**src/rtl/iic_arbiter.sv**
```systemverilog
// Round-robin arbiter that lets two register-sequencing clients share one iic_dri.
// Each client keeps a private pulse/busy/byte_over view; hung transfers are aborted by timeouts.
module iic_arbiter #(
  parameter int unsigned ADDR_W  = 16,
  parameter int unsigned RISE_TO = 16,
  parameter int unsigned XFER_TO = 50000
) (
  input  logic              clk,
  input  logic              rst_n,
  input  logic              c0_trig,
  input  logic              c0_w_r,
  input  logic [7:0]        c0_device_id,
  input  logic [ADDR_W-1:0] c0_addr,
  input  logic [7:0]        c0_data_in,
  output logic              c0_busy,
  output logic              c0_byte_over,
  output logic [7:0]        c0_data_out,
  output logic              c0_err,
  input  logic              c1_trig,
  input  logic              c1_w_r,
  input  logic [7:0]        c1_device_id,
  input  logic [ADDR_W-1:0] c1_addr,
  input  logic [7:0]        c1_data_in,
  output logic              c1_busy,
  output logic              c1_byte_over,
  output logic [7:0]        c1_data_out,
  output logic              c1_err,
  output logic              drv_pluse,
  output logic              drv_w_r,
  output logic [7:0]        drv_device_id,
  output logic [ADDR_W-1:0] drv_addr,
  output logic [7:0]        drv_data_in,
  input  logic              drv_busy,
  input  logic              drv_byte_over,
  input  logic [7:0]        drv_data_out,
  output logic [1:0]        grant
);

  localparam int unsigned CNT_W = $clog2(XFER_TO + 1);

  typedef struct packed {
    logic              w_r;
    logic [7:0]        device_id;
    logic [ADDR_W-1:0] addr;
    logic [7:0]        data;
  } req_t;

  typedef enum logic [1:0] {IDLE, ISSUE, WAIT_RISE, WAIT_DONE} state_t;

  state_t            state_q;
  req_t              c_req      [2];
  req_t              hold_q     [2];
  logic [7:0]        data_out_q [2];
  req_t              drv_q;
  logic [1:0]        trig;
  logic [1:0]        pending_q;
  logic [1:0]        grant_q;
  logic [1:0]        err_q;
  logic              pluse_q;
  logic              last_q;
  logic [CNT_W-1:0]  cnt_q;

  logic [1:0]        busy_c;
  logic [1:0]        bo_c;
  logic              sel_c;
  logic              gsel_c;
  logic              xfer_end_c;
  logic              xfer_abort_c;

  assign trig     = {c1_trig, c0_trig};
  assign c_req[0] = {c0_w_r, c0_device_id, c0_addr, c0_data_in};
  assign c_req[1] = {c1_w_r, c1_device_id, c1_addr, c1_data_in};

  assign busy_c = pending_q | (grant_q & {2{state_q != IDLE}});
  // byte_over only counts while a granted transfer is actually in flight
  assign bo_c   = grant_q & {2{drv_byte_over && (state_q == WAIT_DONE)}};
  assign gsel_c = grant_q[1];

  // Tie goes to the client not served last; a lone request wins outright.
  always_comb begin
    sel_c        = pending_q[1];
    xfer_end_c   = 1'b0;
    xfer_abort_c = 1'b0;
    if (pending_q == 2'b11) sel_c = ~last_q;
    case (state_q)
      WAIT_RISE: xfer_abort_c = !drv_busy && (cnt_q >= CNT_W'(RISE_TO - 1));
      WAIT_DONE: begin
        xfer_end_c   = !drv_busy;
        xfer_abort_c = drv_busy && (cnt_q >= CNT_W'(XFER_TO - 1));
      end
      default: ;
    endcase
  end

  always_ff @(posedge clk or negedge rst_n) begin
    if (!rst_n) begin
      state_q   <= IDLE;
      pending_q <= '0;
      grant_q   <= '0;
      err_q     <= '0;
      pluse_q   <= 1'b0;
      last_q    <= 1'b1;
      cnt_q     <= '0;
      drv_q     <= '0;
      for (int i = 0; i < 2; i++) begin
        hold_q[i]     <= '0;
        data_out_q[i] <= '0;
      end
    end else begin
      pluse_q <= 1'b0;
      err_q   <= '0;
      for (int i = 0; i < 2; i++) begin
        if (trig[i] && !busy_c[i]) begin
          hold_q[i]    <= c_req[i];
          pending_q[i] <= 1'b1;
        end
        if (bo_c[i]) data_out_q[i] <= drv_data_out;
      end
      case (state_q)
        IDLE: begin
          if (|pending_q) begin
            drv_q   <= hold_q[sel_c];
            grant_q <= sel_c ? 2'b10 : 2'b01;
            pluse_q <= 1'b1;
            state_q <= ISSUE;
          end
        end
        ISSUE: begin
          cnt_q   <= '0;
          state_q <= WAIT_RISE;
        end
        WAIT_RISE: begin
          if (drv_busy) begin
            cnt_q   <= '0;
            state_q <= WAIT_DONE;
          end else if (!xfer_abort_c) begin
            cnt_q <= cnt_q + CNT_W'(1);
          end
        end
        WAIT_DONE: begin
          if (drv_busy && !xfer_abort_c) cnt_q <= cnt_q + CNT_W'(1);
        end
        default: state_q <= IDLE;
      endcase
      // Completion and abort both release the driver; abort also flags the owner.
      if (xfer_end_c || xfer_abort_c) begin
        pending_q[gsel_c] <= 1'b0;
        last_q            <= gsel_c;
        grant_q           <= '0;
        state_q           <= IDLE;
        if (xfer_abort_c) err_q[gsel_c] <= 1'b1;
      end
    end
  end

  assign c0_busy       = busy_c[0];
  assign c1_busy       = busy_c[1];
  assign c0_byte_over  = bo_c[0];
  assign c1_byte_over  = bo_c[1];
  assign c0_data_out   = data_out_q[0];
  assign c1_data_out   = data_out_q[1];
  assign c0_err        = err_q[0];
  assign c1_err        = err_q[1];
  assign drv_pluse     = pluse_q;
  assign drv_w_r       = drv_q.w_r;
  assign drv_device_id = drv_q.device_id;
  assign drv_addr      = drv_q.addr;
  assign drv_data_in   = drv_q.data;
  assign grant         = grant_q;

endmodule

```
**config.mk**
```make
export PLATFORM = asap7
export DESIGN_NAME = iic_arbiter
export DESIGN_NICKNAME = d
export VERILOG_FILES = /design/src/rtl/iic_arbiter.sv
export SDC_FILE = /design/constraint.sdc
export NUM_CORES = 1
export LEC_CHECK = 0
export BUFFER_PORTS_ARGS = -buffer_cell BUFx3_ASAP7_75t_R
export CORE_MARGIN = 1
export CORE_UTILIZATION = 61
export CORNER = TC
export CTS_CLUSTER_DIAMETER = 40
export DETAILED_ROUTE_END_ITERATION = 10
export GPL_ROUTABILITY_DRIVEN = 0
export PLACE_DENSITY_LB_ADDON = 0.15
export SLEW_MARGIN = 20
export SYNTH_ARGS = -nofsm -noshare
export SYNTH_HDL_FRONTEND = slang
export SYNTH_SLANG_ARGS = --single-unit
```
**constraint.sdc**
```tcl
# times in ps, capacitances in fF
create_clock -name clk -period 790 [get_ports clk]
set_input_delay 79 -clock clk [delete_from_list [all_inputs] [get_ports clk]]
set_output_delay 79 -clock clk [all_outputs]
set_load 1 [all_outputs]
```
==> results.md, run 1 <==
* DRT Pass-1 Iters at 4
* Yosys warns at 1
* Number of global-route vias before repair at 6480
* Clock Latency Late Sink at about 83 ps
* Largest area contributor in the netlist: DFFASRHQNx1
* Total GRT Usage at 11.12%
* GR Overflow Total at 0
* Synth top area share at 54.36%
* Initial drt markers at 218
* # IOs at 138
* Share of cells above drive strength 1 at 26.59%
* Final ANT Viol Nets at 0
* Max clock buf depth at 2
* Largest net degree at the start of global routing at 77
* Crit path DAT at ~360 ps
* Leak pwr at 82.49 nW
* Worst Hold Launch: c0_device_id[2]
* Synth top area cells: DFFASRHQNx1 (54%), AO21x1 (11%), NOR2x1 (7.6%)
* Tcrit/Tclk final at 55.85%
* Drt wl/cell at ~1.9 µm
* First-pass GRT wire length at 3103 µm
* Worst min path class: in -> reg
* Crit end category: primary output
* Post-Syn Area at 98.33 µm²
* Starting density of the core at between 60 and 70%
* Cts repair resizes at 0
* Hold path endpoint: hold_q[59]$_DFFE_PN0P_
* Run status: completed
* RSZ-0062 raised after global routing: false
* Area grow syn2layout at 24.04%
* Hold path depth at 2
* Crit Path Class: reg -> out
* Post-synthesis cell type count at 38
* Total number of vias at 6901
* Max Freq at 2266 MHz
* Core area at 156.9 µm²
* CP max stage cell: DFFASRHQNx1
* Root buf cell: BUFx4
* Worst-path cell chain: NOR2x1, AND3x1, BUFx3
* R2r endpoint: drv_addr[2]$_DFFE_PN0P_
* Peak supply drop at 3.427 mV
* Worst setup skew after layout at 5.414 ps
* FP Rows at 46
* Worst r2r path cells at 6
* Die H at 14.70 µm
* Final Hold Vio Count at 0
* Die width at 14.70 µm
* Synthesized flop and latch total at 141
* Vias/cell at 6.661
* PortBufs at 137
* RR Startpoint: state_q[1]$_DFFE_PN0P_
* WP data required at 711 ps
* Inserted Diodes at 0
* Min Tclk post-route at 441.2 ps
* Clk sinks at 141
* Final Max Slew Viols at 0
* Cell Pwr Density at 8776 nW/µm²
* Setup tns final at 0 ps
* Synth Instances at 673
* Post-synthesis sequential area ratio at around 54%
* Nets at 1012
* CTS clk-pin slew, worst paths at 16 ps
* Crit path max fanout at 18
* Critical Path Source Type: flop
* Slew @ Worst Pin at 227.0 ps
* Post-layout util at 77.71%
* Syn_area_per_cell at about 0.15 µm²
* Setup violators final at 0
* Setup repair bufs after CTS at 0
* Max-cap violations at 0
* DPL Wire Length at 1341 µm
* Post-cts hold buffer count at 0
* R2r setup slk at 376 ps
* Number of remaining DRC errors at 0
* Slew HR at 29.05%
* H-tree levels at 4
* CTS tree: done
* Critical Path Max Stage Delay at 113 ps
* Final WL at roughly 1900 µm
* DIE AREA at 216.0 µm²
* Num CTS Buffers at 17
## cells in the mapped netlist, drive strengths merged
| cell type | count |
|---|---|
| BUF | 44 |
| XNOR2 | 1 |
| OR3 | 18 |
| TIEHI | 1 |
| OR2 | 5 |
| NAND3 | 1 |
| OA21 | 17 |
| NOR2 | 85 |
| XOR2 | 1 |
| OA33 | 1 |
| OAI22 | 7 |
| NAND2 | 42 |
| INV | 104 |
| AO21 | 119 |
| AOI22 | 6 |
| AO221 | 1 |
| DFFASRHQN | 141 |
| AOI221 | 1 |
| OR5 | 2 |
| OAI21 | 5 |
| AO32 | 2 |
| AND4 | 2 |
| OA22 | 1 |
| AOI21 | 2 |
| AND5 | 1 |
| AO211 | 1 |
| OA211 | 37 |
| OR4 | 5 |
| AND3 | 13 |
| AND2 | 7 |
## per-stage QoR
| stage | instance area [µm²] | instances | total power (W) | setup WS [ps] | hold slack [ps] |
|---|---|---|---|---|---|
| floorplan | 104.5 | 813 | 0.0007612 | 439.1 | 52.33 |
| global placement | 116.1 | 1003 | 0.0008571 | 383.5 | 60.55 |
| detailed placement | 116.1 | 1003 | 0.0008666 | 375.0 | 60.95 |
| CTS | 121.3 | 1034 | 0.001071 | 349.1 | 12.82 |
| global route | 122.0 | 1036 | 0.001108 | 336.5 | 9.134 |
| finish | 122.0 | 1036 | 0.001070 | 348.8 | 14.05 |
## worst max-delay path by stage
stage,depth (start not counted),to,slack (ps),from
final,3,c0_byte_over,349,state_q[1]$_DFFE_PN0P_
after global placement,6,hold_q[58]$_DFFE_PN0P_,383,state_q[1]$_DFFE_PN0P_
after global routing,3,c1_byte_over,336,state_q[1]$_DFFE_PN0P_
after detailed placement,6,hold_q[58]$_DFFE_PN0P_,375,state_q[1]$_DFFE_PN0P_
after floorplan,7,cnt_q[14]$_DFFE_PN0P_,439,cnt_q[1]$_DFFE_PN0P_
after CTS,3,c1_byte_over,349,state_q[1]$_DFFE_PN0P_
## where the power goes
group          internal (W)  switching, W
sequential         0.000335     0.0000708
combinational      0.000231      0.000230
clock              0.000121     0.0000826
## registers in the layout, indices dropped and copies added, names as in the netlist, 2 cells and up
register	cells
err_q	2
cnt_q	16
c0_data_out	8
drv_device_id	8
state_q	2
c1_data_out	8
drv_data_in	8
grant	2
drv_addr	16
hold_q	66
pending_q	2
## area by class of cell
type | count | area (µm²)
fill | 763 | 34.98
tie | 141 | 6.167
clock inverter | 7 | 0.6269
timing repair buffer | 144 | 13.08
inverter | 104 | 4.564
multi-input combinational | 383 | 36.84
tap | 92 | 2.683
sequential | 141 | 53.45
clock buffer | 24 | 4.549
## worst max-delay path, delay by kind of cell, from the launching register on
family,cells,cell delay [ps]
simple gates,2,123
flops,1,113
buf+inv,1,40
## routing by layer
metal  GRT usage, %  wire [µm]
M2            25.77        644
M7                0          0
M5            3.569         87
M4            3.666        253
M3            21.99        943
M6                0          0
## placed cells by master, fill, tap and decap left out, drive strengths merged, types with 5 or more instances in the layout
master / Yosys / layout
AO21: 119 / 119
OA211: 37 / 37
OAI21: 5 / 5
OR2: 5 / 5
OAI22: 7 / 7
TIEHI: 1 / 141
OR3: 18 / 18
AND2: 7 / 7
AND3: 13 / 13
INV: 104 / 111
BUF: 44 / 168
DFFASRHQN: 141 / 141
NAND2: 42 / 42
NOR2: 85 / 85
OA21: 17 / 17
AOI22: 6 / 6
OR4: 5 / 5
## logic make-up (layout without fill, tap and decap cells)
family | count (synthesis) | in the layout | share of synthesized area, %
XOR/XNOR | 2 | 2 | 0.3262
flip-flops | 141 | 141 | 54.36
AND/OR/NAND/NOR | 181 | 181 | 16.52
other | 1 | 141 | 0.04448
AO/OA/AOI/OAI | 200 | 200 | 20.63
buffers and inverters | 148 | 279 | 8.126
No activity file was read; power rests on OpenSTA's default activity.
==> inputs of run 2 (changes only) <==
Settings changed: CORE_UTILIZATION 61 to 51.
Clock period 790 ps to 400 ps, I/O delays scaled along.
==> run 2 against run 1 <==
Sequential cell count unchanged. Power up 100%. Non-clock buffer count up 163. First-iteration DRC count down 24%. Critical path type is now reg -> reg.
==> results.md, run 2 (synthesized netlist as in run 1, its figures left out) <==
* Run status: completed
* Number of global-route vias before repair at 7364 (+14%)
* Starting density of the core at 51.65% (-11 points)
* Setup tns final at 0 ps (unchanged)
* Setup violators final at 0 (unchanged)
* Worst min path class: in -> async
* Min Tclk post-route at 353.7 ps
* Overall Power at 0.002136 W (+100%)
* Number of remaining DRC errors at 0 (unchanged)
* Tcrit/Tclk final at 88.41%
* H-tree levels at 4 (unchanged)
* GR Overflow Total at 0 (unchanged)
* Max-cap violations at 0 (unchanged)
* Die width at 15.89 µm (+8.1%)
* Crit path DAT at 410 ps (+47 ps)
* Final Hold Vio Count at 0 (unchanged)
* Total number of vias at 7554 (+9.5%)
* Worst r2r path cells at 6 (unchanged)
* Max Freq at 2828 MHz
* Cell Pwr Density at 15970 nW/µm² (+82%)
* Initial drt markers at 166 (-24%)
* Inserted Diodes at 0 (unchanged)
* Clock Latency Late Sink at 84 ps (about the same)
* Sw power at 0.0007745 W (+100%)
* Max clock buf depth at 2 (unchanged)
* Crit Path Class: reg -> reg
* Vias/cell at 6.248 (-6.2%)
* Slew @ Worst Pin at 234.3 ps (+7.271 ps)
* First-pass GRT wire length at 3491 µm (+13%)
* Leak pwr at 93.84 nW (+14%)
* Max reg flops at 66 (unchanged)
* Comb power frac at 44.8% (+1.8 points)
* PortBufs at 137 (unchanged)
* Critical Path Source Type: flop
* Setup repair bufs after CTS at 0 (unchanged)
* Crit path max fanout at 13 (-5)
* Final ANT Viol Nets at 0 (unchanged)
* Die H at 15.89 µm (+8.1%)
* Reg power frac at 37.2% (-0.7 points)
* Sequential Area at 53.45 µm² (unchanged)
* CTS tree: done
* Share of cells above drive strength 1 at 37.40% (+11 points)
* Peak supply drop at 4.786 mV (+40%)
* Worst Slack Setup Final at 46.34 ps (-302.4 ps)
* RSZ-0062 raised after global routing: false
* Worst slack, placed at 57.56 ps (-317.4 ps)
* FP Rows at 51 (+11%)
* Area grow syn2layout at 36.03%
* Crit end category: flop
* Most common cell after layout, fill and taps aside: BUFx2
* Core area at 190.4 µm² (+21%)
* Internal Pwr Total at 0.001361 W (+98%)
* CTS clk-pin slew, worst paths at 16 ps (about the same)
* Sw frac at 36.26% (+0.46 points)
* Clk pwr share at 18.0% (-1.0 points)
* Drt wl/cell at 1.762 µm (-5.4%)
* # IOs at 138 (unchanged)
* Final WL at 2130 µm (+10%)
* Root buf cell: BUFx4
* DIE AREA at 252.3 µm² (+17%)
* Multi-input gate area at 36.84 µm² (unchanged)
* Dpl cells at 1027 (+2.4%)
* WP data required at 456 ps (-255 ps)
* Largest net degree at the start of global routing at 75 (-2.6%)
* Total GRT Usage at 10.65% (-0.47 points)
* Clk sinks at 141 (unchanged)
* Register bank with the most flops: hold_q
* Finished Layout Cells at 1209 (+17%)
* Nets at 1175 (+16%)
* Commonest cells after routing, fill and taps aside: BUFx2 (154), BUFx3 (151), DFFASRHQNx1 (141), TIEHIx1 (141), AO21x1 (119)
* Layout fillers at 915 (+20%)
* Final Max Slew Viols at 0 (unchanged)
* Worst setup skew after layout at 5.618 ps (+0.2047 ps)
* DPL Wire Length at 1442 µm (+7.5%)
* Num CTS Buffers at 17 (unchanged)
* DRT Pass-1 Iters at 3 (-1)
* Slew HR at 26.78% (-2.3 points)
==> run 2: cell types whose count changed in the layout (fill, tap and decap cells not counted) <==
cell and delta:
BUFx6f +4, BUFx16f -2, BUFx10 -1, INVx4 +1, BUFx3 +10, BUFx8 -2, BUFx2 +153
==> run 2: worst paths after layout <==
kind | start | endpoint | slack [ps]
worst min register to register | cnt_q[3]$_DFFE_PN0P_ | cnt_q[3]$_DFFE_PN0P_ | 62
worst max-delay path | cnt_q[6]$_DFFE_PN0P_ | cnt_q[1]$_DFFE_PN0P_ | 46
worst max register to register | cnt_q[6]$_DFFE_PN0P_ | cnt_q[1]$_DFFE_PN0P_ | 46
max in group asynchronous | rst_n | hold_q[39]$_DFFE_PN0P_ | 241
min in group clk | c1_addr[11] | hold_q[19]$_DFFE_PN0P_ | 9
worst min-delay path | rst_n | c1_data_out[6]$_DFFE_PN0P_ | 4
==> run 2: per-stage QoR <==
stage	util (%)	hold WS (ps)	area, µm²
final	70.27	3.889	133.8
after global placement	61.93	59.80	117.9
after global routing	70.27	2.757	133.8
after CTS	70.27	6.850	133.8
after floorplan	-	13.33	104.5
after detailed placement	61.93	62.40	117.9
==> run 2: area by class of cell <==
cell class	instances	area share (%)
Multi-Input combinational cell	383	27.55
Inverter	104	3.412
Timing Repair Buffer	307	18.62
Tie cell	141	4.611
Sequential cell	141	39.96
Tap cell	102	2.224
Clock inverter	8	0.5341
Clock buffer	23	3.096
==> run 2: timing repair <==
action                                  CTS  global route
resized for setup                         0             0
endpoints found under the setup margin    0             0
endpoints found under the hold margin   105             0
hold buffers                            151             0
==> run 2: layer usage <==
metal | up-vias | wire length [µm] | GRT usage (%)
M5 | 0 | 78 | 2.945
M2 | 4076 | 718 | 23.09
M6 | 0 | 0 | 0
M7 | - | 0 | 0
M4 | 77 | 235 | 3.089
M1 | 2901 | - | -
M3 | 500 | 1097 | 22.96
==> run 2: worst max-delay path: stages (launching register included) <==
cell and delay, ps:
DFFASRHQNx1 89, OR5x1 52, OR4x1 46, OA21x2 31
AO21x1 57, AND3x1 33, OAI22x1 14
==> run 2: power groups by stage <==
stage,combinational [W],clock (W),sequential (W)
5_1_grt,0.00101,0.000400,0.000805
6_report,0.000957,0.000385,0.000794
3_5_place_dp,0.000927,0,0.000802
4_1_cts,0.000956,0.000388,0.000794
2_1_floorplan,0.000725,0,0.000778
3_3_place_gp,0.000917,0,0.000797
==> inputs of run 3 (changes only) <==
Settings changed: BUFFER_PORTS_ARGS -buffer_cell BUFx3_ASAP7_75t_R to default, CORE_UTILIZATION 51 to 57, DONT_BUFFER_PORTS from default to 1, RECOVER_POWER from default to 25.
==> run 3 against run 2 <==
The flow now finishes with violations (max-slew violations). Via count shrank 0.87%. Fmax shrank 4.2%. Global-route usage grew 0.58 points. Sequential power is essentially flat. Combinational power grew 2%. Register-to-register slack lost 16 ps. Sequential cell count is the same. Core utilization grew 5.0 points. Critical path type unchanged.
==> results.md, run 3 (synthesized netlist as in run 1, its figures left out) <==
* Vias/cell at 6.551 (+4.9%)
* Top Family by Delay on Critical Path: flip-flops
* Die H at 15.13 µm (-4.7%)
* Total number of vias at 7488 (-0.87%)
* Most common cell after layout, fill and taps aside: BUFx2
* Crit Path Class: reg -> reg
* WP data required at 464 ps (+8 ps)
* Clk sinks at 141 (unchanged)
* Clock Latency Late Sink at 83 ps (about the same)
* Core area at 169.4 µm² (-11%)
* Starting density of the core at 58.06% (+6.4 points)
* Setup repair bufs after CTS at 0 (unchanged)
* Critical Path Source Type: flop
* Final WL at 2198 µm (+3.2%)
* Critical Path Max Stage Delay at 93 ps (+4 ps)
* Setup violators final at 0 (unchanged)
* Die width at 15.13 µm (-4.7%)
* Worst-path cell chain: AND2x2, OA211x2, BUFx10, NOR2x1, AO21x1, BUFx2
* CTS tree: done
* Num CTS Buffers at 17 (unchanged)
* Run status: finished with violations
* Max Freq at 2707 MHz (-4.2%)
* RSZ-0062 raised after global routing: false
* Final ANT Viol Nets at 0 (unchanged)
* Total GRT Usage at 11.23% (+0.58 points)
* GR Overflow Total at 0 (unchanged)
* Initial drt markers at 215 (+30%)
* Number of remaining DRC errors at 0 (unchanged)
* Final Hold Vio Count at 0 (unchanged)
* CP max stage cell: DFFASRHQNx1
* Largest net degree at the start of global routing at 142 (+89%)
* Max reg flops at 66 (unchanged)
* Nets at 1115 (-5.1%)
* Max-cap violations at 0 (unchanged)
* Peak supply drop at 4.645 mV (-2.9%)
* FP Rows at 48 (-5.9%)
* Worst slack, placed at 57.18 ps (-0.3742 ps)
* Crit path max fanout at 55 (+42)
* Layout fillers at 765 (-16%)
* # IOs at 138 (unchanged)
* DRT Pass-1 Iters at 4 (+1)
* H-tree levels at 4 (unchanged)
* Leak pwr at 84.95 nW (-9.5%)
* First-pass GRT wire length at 3333 µm (-4.5%)
* Root buf cell: BUFx4
* CTS clk-pin slew, worst paths at 15 ps (about the same)
* Final Max Slew Viols at 60 (+60)
* Share of cells above drive strength 1 at 33.81% (-3.6 points)
* Tcrit/Tclk final at 92.34% (+3.9 points)
* Hold slack at 6.169 ps (+2.280 ps)
* Post-cts hold buffer count at 182 (+21%)
* Worst r2r path cells at 6 (unchanged)
* Worst min path class: in -> async
* Worst setup skew after layout at 5.198 ps (-0.4205 ps)
* Number of global-route vias before repair at 6788 (-7.8%)
* Min Tclk post-route at 369.4 ps (+15.69 ps)
* Max clock buf depth at 2 (unchanged)
* Drt wl/cell at 1.923 µm (+9.2%)
* Setup tns final at 0 ps (unchanged)
* Register bank with the most flops: hold_q
* Inserted Diodes at 0 (unchanged)
* Cell Pwr Density at 17070 nW/µm² (+6.9%)
* Worst Slack Setup Final at 30.65 ps (-15.69 ps)
* DPL Wire Length at 1270 µm (-12%)
* DIE AREA at 229.0 µm² (-9.2%)
* Number of stages on the worst setup path at 6 (unchanged)
* Area grow syn2layout at 29.70%
* PortBufs at 0 (-100%)
* Bufs and invs on worst path at 2 (+2)
* Multi-input gate area at 36.84 µm² (unchanged)
* Crit end category: flop
* Sequential Area at 53.45 µm² (unchanged)
* Slew @ Worst Pin at 390.8 ps (+156.5 ps)
* Failing checks: max-slew violations
* Slew HR at -22.11% (-49 points)
* Crit path DAT at 433 ps (+24 ps)
* Commonest cells after routing, fill and taps aside: BUFx2 (236), DFFASRHQNx1 (141), TIEHIx1 (141), AO21x1 (119), INVx1 (103)
-- run 3: worst min-delay path, cell delays in order --
cell and delay, ps:
BUFx2 13, BUFx2 16, BUFx2 16, BUFx8 40
-- run 3: power by group --
| part | internal, W | switching [W] | total, W |
|---|---|---|---|
| Combinational | 0.000479 | 0.000494 | 0.000973 |
| Sequential | 0.000662 | 0.000134 | 0.000796 |
| Clock | 0.000243 | 0.000165 | 0.000408 |
| Total | 0.00138 | 0.000793 | 0.00218 |
-- run 3: routing by layer --
metal	track usage, %	vias to the layer above	routed length, µm
M7	0	-	0
M6	0	0	0
M5	2.471	0	60
M4	5.111	73	308
M3	23.41	594	1155
M2	24.01	4040	673
M1	-	2781	-
-- run 3: path summary, 6_finish.rpt --
check | startpoint | to | slack [ps]
worst max register to register | state_q[0]$_DFFE_PN0P_ | hold_q[39]$_DFFE_PN0P_ | 31
worst max-delay path | state_q[0]$_DFFE_PN0P_ | hold_q[39]$_DFFE_PN0P_ | 31
max in group asynchronous | rst_n | last_q$_DFFE_PN1P_ | 177
worst min register to register | cnt_q[3]$_DFFE_PN0P_ | cnt_q[3]$_DFFE_PN0P_ | 61
min in group clk | drv_busy | err_q[0]$_DFF_PN0_ | 7
worst min-delay path | rst_n | drv_data_in[1]$_DFFE_PN0P_ | 6
-- run 3: final cells by class --
class	instances	share of cell area, %
clock inverters	7	0.4687
well taps	96	2.195
repair buffers	247	14.51
inverters	104	3.578
multi-input cells	383	28.89
flip-flops and latches	141	41.91
clock buffers	24	3.613
tie cells	141	4.836
-- run 3: metrics by stage --
step	std cells	utilization (%)	total power, W	instance area, µm²
global placement	876	62.01	0.001568	105.0
CTS	1089	72.98	0.002147	123.6
finish	1143	75.30	0.002177	127.5
detailed placement	876	62.01	0.001580	105.0
global route	1143	75.30	0.002249	127.5
floorplan	813	-	0.001503	104.5
